[src/rtl/seg7_pkg.sv]
// Shared seven-segment definitions: bus widths and the digit pattern set.
// Bit 0 is segment a, bit 6 is segment g, active-high.
package seg7_pkg;

    localparam int SEG_W   = 7;
    localparam int DIGIT_W = 4;

    localparam logic [SEG_W-1:0] SEG_0     = 7'h3F;
    localparam logic [SEG_W-1:0] SEG_1     = 7'h06;
    localparam logic [SEG_W-1:0] SEG_2     = 7'h5B;
    localparam logic [SEG_W-1:0] SEG_3     = 7'h4F;
    localparam logic [SEG_W-1:0] SEG_4     = 7'h66;
    localparam logic [SEG_W-1:0] SEG_5     = 7'h6D;
    localparam logic [SEG_W-1:0] SEG_6     = 7'h7D;
    localparam logic [SEG_W-1:0] SEG_7     = 7'h07;
    localparam logic [SEG_W-1:0] SEG_8     = 7'h7F;
    localparam logic [SEG_W-1:0] SEG_9     = 7'h6F;
    localparam logic [SEG_W-1:0] SEG_BLANK = 7'h00;

endpackage

[src/rtl/seg7_monitor_if.sv]
// Segment bus into the monitor plus its decoded/checked results.
// master: the side driving the pins and observing results; slave: the monitor.
interface seg7_monitor_if;
    import seg7_pkg::*;

    logic [SEG_W-1:0]   seg_in;
    logic [DIGIT_W-1:0] digit;
    logic               digit_valid;
    logic               illegal;
    logic               seq_err;
    logic               period_err;
    logic               locked;
    logic [23:0]        last_period;
    logic [7:0]         err_count;

    modport master (
        output seg_in,
        input  digit, digit_valid, illegal, seq_err, period_err,
        input  locked, last_period, err_count
    );

    modport slave (
        input  seg_in,
        output digit, digit_valid, illegal, seq_err, period_err,
        output locked, last_period, err_count
    );

endinterface

[src/rtl/seg7_decode.sv]
// Combinational pattern-to-digit decoder; anything outside the table
// (blank included) is flagged as not legal.
module seg7_decode
    import seg7_pkg::*;
(
    input  logic [SEG_W-1:0]   seg,
    output logic [DIGIT_W-1:0] digit,
    output logic               legal
);

    // Table lookup with a safe default for unknown patterns
    always_comb begin
        digit = '0;
        legal = 1'b1;
        case (seg)
            SEG_0:   digit = 4'd0;
            SEG_1:   digit = 4'd1;
            SEG_2:   digit = 4'd2;
            SEG_3:   digit = 4'd3;
            SEG_4:   digit = 4'd4;
            SEG_5:   digit = 4'd5;
            SEG_6:   digit = 4'd6;
            SEG_7:   digit = 4'd7;
            SEG_8:   digit = 4'd8;
            SEG_9:   digit = 4'd9;
            default: legal = 1'b0;
        endcase
    end

endmodule

[src/rtl/seg7_monitor.sv]
// Receive-side checker for the seconds display: synchronizes and debounces
// the segment bus, decodes each newly stable pattern, and checks digit order
// and accept-to-accept spacing against the transmitter's prescaler.
module seg7_monitor
    import seg7_pkg::*;
#(
    parameter logic [23:0] MAX_COUNT     = 24'd10_000_000,
    parameter logic [23:0] TOLERANCE     = 24'd1_000,
    parameter int          STABLE_CYCLES = 4,
    parameter logic [3:0]  LAST_DIGIT    = 4'd8
) (
    input  logic          clk,
    input  logic          reset,
    seg7_monitor_if.slave bus
);

    localparam int          SYNC_STAGES = 2;
    localparam logic [3:0]  STAB_LAST   = 4'(STABLE_CYCLES - 1);
    // Nominal distance widened so MAX_COUNT = all-ones cannot wrap
    localparam logic [24:0] PERIOD_NOM  = {1'b0, MAX_COUNT} + 25'd1;

    logic [SEG_W-1:0]   sync_q [SYNC_STAGES];
    logic [SEG_W-1:0]   s2;

    logic [SEG_W-1:0]   cand_q, cand_d;
    logic [3:0]         stab_q, stab_d;
    logic [SEG_W-1:0]   acc_q, acc_d;
    logic [23:0]        period_q, period_d;
    logic [DIGIT_W-1:0] digit_q, digit_d;
    logic               valid_q, valid_d;
    logic               illegal_q, illegal_d;
    logic               seq_q, seq_d;
    logic               per_q, per_d;
    logic               locked_q, locked_d;
    logic [23:0]        lp_q, lp_d;
    logic [7:0]         err_q, err_d;

    logic [DIGIT_W-1:0] dec_digit;
    logic               dec_legal;
    logic               accept;
    logic [DIGIT_W-1:0] exp_next;
    logic [24:0]        period_ext;
    logic [24:0]        deviation;
    logic               period_bad;
    logic               any_err;

    // Synchronizer chain; the last stage is the sampled bus the filter sees
    generate
        for (genvar gi = 0; gi < SYNC_STAGES; gi++) begin : g_sync
            if (gi == 0) begin : g_first
                // First stage samples the asynchronous pins
                always_ff @(posedge clk) begin
                    if (reset) sync_q[gi] <= '0;
                    else       sync_q[gi] <= bus.seg_in;
                end
            end else begin : g_rest
                // Later stages settle metastability
                always_ff @(posedge clk) begin
                    if (reset) sync_q[gi] <= '0;
                    else       sync_q[gi] <= sync_q[gi-1];
                end
            end
        end
    endgenerate

    assign s2 = sync_q[SYNC_STAGES-1];

    seg7_decode u_decode (
        .seg   (cand_q),
        .digit (dec_digit),
        .legal (dec_legal)
    );

    // A pattern is taken once: it must be stable long enough and differ from the last one taken
    assign accept   = (stab_q == STAB_LAST) && (s2 == cand_q) && (cand_q != acc_q);
    assign exp_next = (digit_q == LAST_DIGIT) ? '0 : digit_q + 4'd1;

    // Absolute deviation of the measured period from nominal
    always_comb begin
        period_ext = {1'b0, period_q};
        deviation  = '0;
        if (period_ext >= PERIOD_NOM) deviation = period_ext - PERIOD_NOM;
        else                          deviation = PERIOD_NOM - period_ext;
        period_bad = deviation > {1'b0, TOLERANCE};
    end

    // Filter, decode-check and counter next-state
    always_comb begin
        cand_d    = cand_q;
        stab_d    = stab_q;
        acc_d     = acc_q;
        period_d  = period_q;
        digit_d   = digit_q;
        valid_d   = 1'b0;
        illegal_d = 1'b0;
        seq_d     = 1'b0;
        per_d     = 1'b0;
        locked_d  = locked_q;
        lp_d      = lp_q;
        err_d     = err_q;
        any_err   = 1'b0;

        if (s2 != cand_q) begin
            cand_d = s2;
            stab_d = '0;
        end else if (stab_q < STAB_LAST) begin
            stab_d = stab_q + 4'd1;
        end

        if (accept) begin
            acc_d = cand_q;
            if (dec_legal) begin
                digit_d  = dec_digit;
                valid_d  = 1'b1;
                lp_d     = period_q;
                period_d = 24'd1;
                // Order and spacing are only meaningful against a trusted previous digit
                if (locked_q) begin
                    seq_d = (dec_digit != exp_next);
                    per_d = period_bad;
                end
                locked_d = 1'b1;
            end else begin
                // Illegal accepts leave the period measurement running untouched
                illegal_d = 1'b1;
                locked_d  = 1'b0;
            end
        end else if (period_q != 24'hFF_FFFF) begin
            period_d = period_q + 24'd1;
        end

        // One count per erroneous accept, however many flags it raised
        any_err = illegal_d | seq_d | per_d;
        if (any_err && (err_q != 8'hFF)) err_d = err_q + 8'd1;
    end

    // State and registered outputs
    always_ff @(posedge clk) begin
        if (reset) begin
            cand_q    <= SEG_BLANK;
            stab_q    <= '0;
            acc_q     <= SEG_BLANK;
            period_q  <= '0;
            digit_q   <= '0;
            valid_q   <= 1'b0;
            illegal_q <= 1'b0;
            seq_q     <= 1'b0;
            per_q     <= 1'b0;
            locked_q  <= 1'b0;
            lp_q      <= '0;
            err_q     <= '0;
        end else begin
            cand_q    <= cand_d;
            stab_q    <= stab_d;
            acc_q     <= acc_d;
            period_q  <= period_d;
            digit_q   <= digit_d;
            valid_q   <= valid_d;
            illegal_q <= illegal_d;
            seq_q     <= seq_d;
            per_q     <= per_d;
            locked_q  <= locked_d;
            lp_q      <= lp_d;
            err_q     <= err_d;
        end
    end

    assign bus.digit       = digit_q;
    assign bus.digit_valid = valid_q;
    assign bus.illegal     = illegal_q;
    assign bus.seq_err     = seq_q;
    assign bus.period_err  = per_q;
    assign bus.locked      = locked_q;
    assign bus.last_period = lp_q;
    assign bus.err_count   = err_q;

endmodule

[src/flat_wrapper.sv]
// flat-port wrapper written by rule: the top's interface ports become plain ports
module seg7_monitor_flat import seg7_pkg::*;
#(
    parameter logic [23:0] MAX_COUNT     = 24'd10_000_000,
    parameter logic [23:0] TOLERANCE     = 24'd1_000,
    parameter int          STABLE_CYCLES = 4,
    parameter logic [3:0]  LAST_DIGIT    = 4'd8
)
  (clk, reset, bus_seg_in, bus_digit, bus_digit_valid, bus_illegal, bus_seq_err, bus_period_err, bus_locked, bus_last_period, bus_err_count);
  seg7_monitor_if bus_i ();
  input  logic clk;
  input  logic reset;
  input wire logic [$bits(bus_i.seg_in)-1:0] bus_seg_in;
  output wire logic [$bits(bus_i.digit)-1:0] bus_digit;
  output wire logic [$bits(bus_i.digit_valid)-1:0] bus_digit_valid;
  output wire logic [$bits(bus_i.illegal)-1:0] bus_illegal;
  output wire logic [$bits(bus_i.seq_err)-1:0] bus_seq_err;
  output wire logic [$bits(bus_i.period_err)-1:0] bus_period_err;
  output wire logic [$bits(bus_i.locked)-1:0] bus_locked;
  output wire logic [$bits(bus_i.last_period)-1:0] bus_last_period;
  output wire logic [$bits(bus_i.err_count)-1:0] bus_err_count;
  assign bus_i.seg_in = bus_seg_in;
  assign bus_digit = bus_i.digit;
  assign bus_digit_valid = bus_i.digit_valid;
  assign bus_illegal = bus_i.illegal;
  assign bus_seq_err = bus_i.seq_err;
  assign bus_period_err = bus_i.period_err;
  assign bus_locked = bus_i.locked;
  assign bus_last_period = bus_i.last_period;
  assign bus_err_count = bus_i.err_count;
  seg7_monitor #(.MAX_COUNT(MAX_COUNT), .TOLERANCE(TOLERANCE), .STABLE_CYCLES(STABLE_CYCLES), .LAST_DIGIT(LAST_DIGIT)) u_core (.clk(clk), .reset(reset), .bus(bus_i));
endmodule
[config.mk]
export PLATFORM = ihp-sg13g2
export DESIGN_NAME = seg7_monitor_flat
export DESIGN_NICKNAME = d
export VERILOG_FILES = /design/src/rtl/seg7_pkg.sv /design/src/rtl/seg7_monitor_if.sv /design/src/rtl/seg7_decode.sv /design/src/rtl/seg7_monitor.sv /design/src/flat_wrapper.sv
export SDC_FILE = /design/constraint.sdc
export NUM_CORES = 1
export LEC_CHECK = 0
export BUFFER_PORTS_ARGS = -buffer_cell sg13g2_buf_2
export CAP_MARGIN = 20
export CORE_MARGIN = 22
export CORE_UTILIZATION = 65
export DETAILED_ROUTE_END_ITERATION = 8
export PLACE_DENSITY = 0.95
export SLEW_MARGIN = 20
export SYNTH_ARGS = -nofsm -noshare
export SYNTH_HDL_FRONTEND = slang
export SYNTH_SLANG_ARGS = --single-unit
export TNS_END_PERCENT = 1
[constraint.sdc]
create_clock -name clk -period 4.17 [get_ports clk]
set_input_delay 0.6255 -clock clk [delete_from_list [all_inputs] [get_ports clk]]
set_output_delay 0.6255 -clock clk [all_outputs]
set_load 0.005 [all_outputs]
==> impl_metrics.py, run 1 <==
metrics = {
    "setup_path": {
        "cp_data_arrival_time_ns": 2.41,
        "path_buf_inv": 3,
        "slowest_delay_ns": 0.34,
        "cp_common_cell": "buf_1",
        "cp_data_required_time_ns": 4.38,
        "start_kind": "flop",
        "worstPathCellList": "xor2_1, nor4_2, nand4_1, nor3_2, buf_1, and2_1, buf_1, buf_1, nand2_1, a21oi_1",
        "cp_max_fo": 8,
        "r2r_slack_ns": 1.97,
        "crit_type": "reg2reg",
        "cpMaxStageDelayCell": "nand4_1",
        "cp_top_family": "simple AND/OR/NAND/NOR gates",
        "endpoint_kind": "flop",
    },
    "sta": {
        "hold_violations": 0,
        "rsz0062_at_grt": "no",
        "setup_viol": 0,
        "finClkSkew_ns": 0.00357,
        "worstMarginPinSlew_ns": 0.502,
        "drv_fanout": 1,
        "max_clock_freq_mhz": 455,
        "fin_crit_sh_pct": 52.8,
        "period_minus_slack_ns": 2.20,
        "maxSlewViolCount": 0,
        "final.setup.tns_ns": 0,
        "slew_headroom_pct": 80.0,
    },
    "synth": {
        "ys.flop_type": "dfrbpq_1",
        "avgSynthCellArea_um2": 15.6,
        "yosysMostFrequentCell": "dfrbpq_1",
        "synth_top_area_share_pct": 47.0,
        "syn_inst": 649,
        "synth_top_area_cell": "dfrbpq_1",
        "synthDistinctLibCells": 36,
        "ys_ff_latch": 97,
        "yosysSeqAreaShare_pct": 47.0,
        "synth_common_cells": "dfrbpq_1, nand2_1, a21oi_1",
        "yosysWarnings": 1,
        "synthTopCellsByArea": "dfrbpq_1, nand2_1, a21oi_1",
        "synth_area_um2": 10100,
    },
    "clock_tree": {
        "cts_made_buffers": 17,
        "htreeDepth": 4,
        "cts_tree": "done",
        "clockBufferDepth": 2,
        "path_clk_slew_ns": 0.04,
        "postCtsSetupBuffers": 0,
        "clock_latency_ns": 0.34,
        "hold_buffers": 0,
        "ctsResizeCount": 0,
        "ctsRootBufferMaster": "buf_4",
        "clock_sinks": 97,
    },
    "floorplan": {
        "n_tap_cell": 0,
        "chipHeight_um": 169,
        "dieArea_um2": 28500,
        "start_util_pct": 67.3,
        "std_cell_rows": 32,
        "ios": 50,
        "die_width_um": 169,
        "core_area_um2": 15000,
    },
    "power_and_ir_drop": {
        "power.internal_uw": 1590,
        "peakVddDrop_v": 0.00515,
        "clkPwrFrac_pct": 29.1,
        "p_sw_uw": 282,
        "p_sw_share_pct": 15.1,
        "seqPwrFrac_pct": 68.2,
        "powerDensity_nw_per_um2": 166,
        "share_comb_of_total_power_pct": 2.7,
        "p_leak_uw": 0.289,
    },
    "route": {
        "final_antenna_net_count": 0,
        "drc": 0,
        "vias": 4948,
        "drtIter0Drc": 342,
        "wl_per_cell_um": 22.8,
        "dr.pass1.iters": 5,
        "wirelength_mm": 18.4,
        "vias_per_cell": 6.14,
    },
    "layout": {
        "drive_gt1_share_pct": 9.68,
        "syn_to_final_growth_pct": 11.5,
        "antenna_cells": 0,
        "finalNonFillerCells": 806,
        "nNetsFinal": 802,
    },
    "placement": {
        "hpwl_mm": 14.2,
        "portBuffers": 49,
        "place.gp.congestion": 0.522,
        "placedCellCount": 774,
    },
    "global_route": {
        "grt_pass1_vias": 4697,
        "gr-usage-all-layers_pct": 8.74,
        "grt_max_degree": 17,
        "grt_remaining_overflow": 0,
        "antenna_found_initial": 0,
        "grt_first_pass_wirelength_mm": 29.5,
    },
    "run_status": {
        "status": "complete, but fails checks",
        "failed_checks": "fanout limit",
    },
    "worst_hold_path": {
        "hold_path.class": "reg2reg",
    },
    "flow_run": {
        "maxCapViolCount": 0,
    },
}
-- path summary, 6_finish.rpt --
kind,from,endpoint,cells after the start
worst min register to register,u_core.sync_q[0][2]$_SDFF_PP0_,u_core.sync_q[1][2]$_SDFF_PP0_,1
worst max register to register,u_core.cand_q[3]$_SDFFE_PP0P_,u_core.bus.last_period[0]$_SDFFE_PP0P_,10
worst max-delay path,u_core.cand_q[3]$_SDFFE_PP0P_,u_core.bus.last_period[0]$_SDFFE_PP0P_,10
worst min-delay path,u_core.sync_q[0][2]$_SDFF_PP0_,u_core.sync_q[1][2]$_SDFF_PP0_,1
-- placed cells by master (no fill, tap or decap), types with 2 or more instances in the layout --
cell type	n
xor2_1	11
dfrbpq_1	97
and3_1	12
nor3_2	3
nor3_1	22
or4_1	2
nor2b_1	37
nor2_1	40
and2_1	10
nand2_1	94
inv_2	2
nor2_2	3
a21oi_1	70
tiehi	97
inv_1	36
nor4_1	6
mux2_1	2
or2_1	8
nand2b_1	13
nand3b_1	11
a21o_1	9
nand4_1	11
o21ai_1	36
a221oi_1	14
or3_1	8
buf_2	49
nor4_2	3
a22oi_1	6
buf_1	43
nand3_1	21
xnor2_1	11
buf_8	16
-- state kept, by name, indices dropped and copies added, names as in the netlist, 4 cells and up --
register                count
u_core.acc_q                7
u_core.bus.err_count        8
u_core.bus.digit            4
u_core.stab_q               4
u_core.sync_q              14
u_core.period_q            24
u_core.cand_q               7
u_core.bus.last_period     24
-- per-stage QoR --
stage	hold slack (ns)	area [µm²]	power [µW]	setup slack, ns	utilization, %
2_1_floorplan	0.246	10800	1330	2.53	-
3_3_place_gp	0.248	10800	1330	2.16	71.9
3_5_place_dp	0.252	10800	1340	2.01	71.9
4_1_cts	0.264	11300	1880	1.98	75.0
5_1_grt	0.270	11300	1920	1.81	75.0
6_report	0.261	11300	1870	1.97	75.0
-- cells by family (layout without fill, tap and decap cells) --
| kind of cell | after synthesis | count (layout) | synth area share, % |
|---|---|---|---|
| multiplexers | 2 | 2 | 0.359 |
| buffers and inverters | 86 | 147 | 8.81 |
| flip-flops | 97 | 97 | 47.0 |
| AND/OR/NAND/NOR | 306 | 306 | 27.3 |
| AO/OA/AOI/OAI | 135 | 135 | 13.3 |
| other | 1 | 97 | 0.0718 |
| XOR/XNOR | 22 | 22 | 3.16 |
-- per-layer routing --
layer	part of all wire [%]	wire length (µm)	up-vias	GRT usage [%]
Metal1	-	-	2480	-
Metal5	0.20	37	-	0
Metal3	39	7160	269	12.0
Metal4	7.5	1370	7	0.511
Metal2	53	9800	2192	24.0
-- power groups by stage --
stage	combinational (µW)	clock [µW]	sequential, µW
after global placement	45.2	0	1290
after detailed placement	47.4	0	1290
after floorplan	45.4	0	1290
final	50.3	544	1270
after CTS	48.1	554	1270
after global routing	56.0	586	1270
-- cell type report --
type | count | area, µm²
Clock buffer | 17 | 392
Clock inverter | 15 | 81.6
Fill cell | 672 | 3760
Inverter | 23 | 129
Multi-Input combinational cell | 465 | 4460
Sequential cell | 97 | 4750
Tie cell | 97 | 704
Timing Repair Buffer | 92 | 757
No activity file was read; power rests on OpenSTA's default activity.
==> run 2: changes to the inputs <==
--- a/config.mk
+++ b/config.mk
@@ -8,9 +8,9 @@
 export BUFFER_PORTS_ARGS = -buffer_cell sg13g2_buf_2
 export CAP_MARGIN = 20
 export CORE_MARGIN = 22
-export CORE_UTILIZATION = 65
+export CORE_UTILIZATION = 54
 export DETAILED_ROUTE_END_ITERATION = 8
-export PLACE_DENSITY = 0.95
+export PLACE_DENSITY = 0.85
 export SLEW_MARGIN = 20
 export SYNTH_ARGS = -nofsm -noshare
 export SYNTH_HDL_FRONTEND = slang
==> constraint.sdc (replaced) <==
create_clock -name clk -period 2 [get_ports clk]
set_input_delay 0.3 -clock clk [delete_from_list [all_inputs] [get_ports clk]]
set_output_delay 0.3 -clock clk [all_outputs]
set_load 0.005 [all_outputs]
==> impl_metrics.py, run 2 (synthesis gave the netlist of run 1 again) <==
metrics = {
    "run_status": {
        "status": "complete, but fails checks",
        "failed_checks": "fanout limit",
    },
    "clock_tree": {
        "path_clk_slew_ns": 0.04,
        "cts_tree": "done",
        "clock_sinks": 97,
        "clockBufferDepth": 2,
        "ctsRootBufferMaster": "buf_4",
        "cts_made_buffers": 17,
        "clock_latency_ns": 0.35,
        "htreeDepth": 4,
    },
    "floorplan": {
        "std_cell_rows": 36,
        "die_width_um": 181,
        "dieArea_um2": 32700,
        "core_area_um2": 18600,
        "chipHeight_um": 181,
        "n_tap_cell": 0,
        "start_util_pct": 54.5,
        "ios": 50,
    },
    "sta": {
        "slew_headroom_pct": 87.5,
        "holdWs_ns": 0.110,
        "worstMarginPinSlew_ns": 0.314,
        "maxSlewViolCount": 0,
        "drv_fanout": 1,
        "max_clock_freq_mhz": 533,
        "finClkSkew_ns": 0.00910,
        "rsz0062_at_grt": "yes",
        "period_minus_slack_ns": 1.88,
        "worst_slack_ns": 0.125,
        "fin_crit_sh_pct": 93.8,
        "setup_viol": 0,
        "hold_violations": 0,
    },
    "layout": {
        "nNetsFinal": 831,
        "syn_to_final_growth_pct": 14.0,
        "most-common-layout-cells": "tiehi, dfrbpq_1, nand2_1",
        "final_core_util_pct": 62.1,
        "finalNonFillerCells": 835,
        "drive_gt1_share_pct": 10.4,
        "mostFrequentLayoutCell": "tiehi",
        "nFillCells": 960,
        "antenna_cells": 0,
    },
    "setup_path": {
        "cp_max_fo": 7,
        "worstPathCellList": "nor4_2, nand3_1, a21oi_1, a21o_1, a21oi_1, a221oi_1, a221oi_1, buf_2, or3_1, a21oi_1",
        "cp_data_required_time_ns": 2.22,
        "worstRegToRegCells": 10,
        "r2r_slack_ns": 0.12,
        "path_buf_inv": 1,
        "endpoint_kind": "flop",
        "slowest_delay_ns": 0.26,
        "start_kind": "flop",
        "r2r-end": "u_core.bus.err_count[1]$_SDFFE_PP0P_",
        "crit_type": "reg2reg",
        "critPathLaunch": "u_core.period_q[2]$_SDFFE_PP0P_",
        "cp_common_cell": "a21oi_1",
        "timing.rr.start": "u_core.period_q[2]$_SDFFE_PP0P_",
        "cp_data_arrival_time_ns": 2.09,
        "cp_top_family": "compound AO/OA/AOI/OAI gates",
        "cpMaxStageDelayCell": "dfrbpq_1",
    },
    "power_and_ir_drop": {
        "p_leak_uw": 0.489,
        "finalPower_uw": 3890,
        "peakVddDrop_v": 0.00766,
        "powerDensity_nw_per_um2": 337,
    },
    "global_route": {
        "gr-usage-all-layers_pct": 7.82,
        "grt_first_pass_wirelength_mm": 29.9,
        "antenna_found_initial": 0,
        "grt_remaining_overflow": 0,
        "grt_pass1_vias": 4710,
        "grt_max_degree": 17,
    },
    "route": {
        "final_antenna_net_count": 0,
        "dr.pass1.iters": 4,
        "vias": 4970,
        "vias_per_cell": 5.95,
        "drtIter0Drc": 364,
        "drc": 0,
        "wirelength_mm": 18.9,
        "wl_per_cell_um": 22.7,
    },
    "worst_hold_path": {
        "min_from": "bus_seg_in[6]",
        "hold_path.class": "in2reg",
        "holdPathEnd": "u_core.sync_q[0][6]$_SDFF_PP0_",
        "hold_depth": 2,
    },
    "placement": {
        "hpwl_mm": 14.9,
        "place.gp.congestion": 0.521,
        "portBuffers": 49,
        "dp_slack_ns": 0.0143,
        "placedCellCount": 801,
    },
    "flow_run": {
        "maxCapViolCount": 0,
    },
}
## run 2: changes by cell type in the layout (fill, tap and decap cells not counted)
cell      previous run  this run
a21oi_1             70        69
nor3_2               3         4
buf_2               49        53
buf_1               43        67
a21oi_2              0         1
dfrbpq_1            97        95
dfrbpq_2             0         2
nor3_1              22        21
buf_8               16        17
## run 2: layer usage
metal | vias to the layer above | routed length (µm) | share of wire (%) | global-route usage (%)
Metal4 | 2 | 1080 | 5.7 | 0.178
Metal5 | - | 4 | 0.021 | 0
Metal3 | 226 | 7350 | 39 | 10.6
Metal2 | 2209 | 10500 | 55 | 21.9
Metal1 | 2533 | - | - | -
## run 2: power by group
part	switching, µW	internal (µW)
logic	66.7	37.8
registers	15.4	2650
clock network	494	627
total	576	3310
## run 2: worst max path at each step
stage	endpoint	slack (ns)	cells past startpoint
after floorplan	u_core.bus.err_count[5]$_SDFFE_PP0P_	0.36	11
after global placement	u_core.bus.err_count[2]$_SDFFE_PP0P_	0.06	10
after detailed placement	u_core.bus.err_count[1]$_SDFFE_PP0P_	0.01	10
after CTS	u_core.bus.err_count[1]$_SDFFE_PP0P_	0.008	10
after global routing	u_core.bus.err_count[1]$_SDFFE_PP0P_	-0.009	10
final	u_core.bus.err_count[1]$_SDFFE_PP0P_	0.12	10
## run 2: timing repair
action / in CTS / in global routing
gates resized for setup: 0 / 5
setup endpoints to repair: 1 / 14
hold buffers: 0 / 0
setup buffers: 0 / 2
pin swaps: 1 / 3
## run 2: metrics by stage
step | TNS (ns) | instance area [µm²]
after global routing | -0.0286 | 11500
final | 0 | 11500
after global placement | 0 | 11000
after CTS | 0 | 11500
after floorplan | 0 | 10800
after detailed placement | 0 | 11000
## run 2: final cells by class
type,instances,area (µm²),share of cell area (%)
clock buffers,17,392,3.40
clock inverters,15,81.6,0.708
inverters,23,129,1.12
multi-input cells,465,4480,38.8
flip-flops and latches,97,4760,41.2
tie cells,97,704,6.11
repair buffers,121,991,8.59
## run 2: worst reg2reg max path, stage delays in order, from the launching register on
cell	delay, ns
dfrbpq_1	0.26
nor4_2	0.21
nand3_1	0.19
a21oi_1	0.19
a21o_1	0.16
a21oi_1	0.13
a221oi_1	0.17
a221oi_1	0.08
buf_2	0.15
or3_1	0.15
a21oi_1	0.07
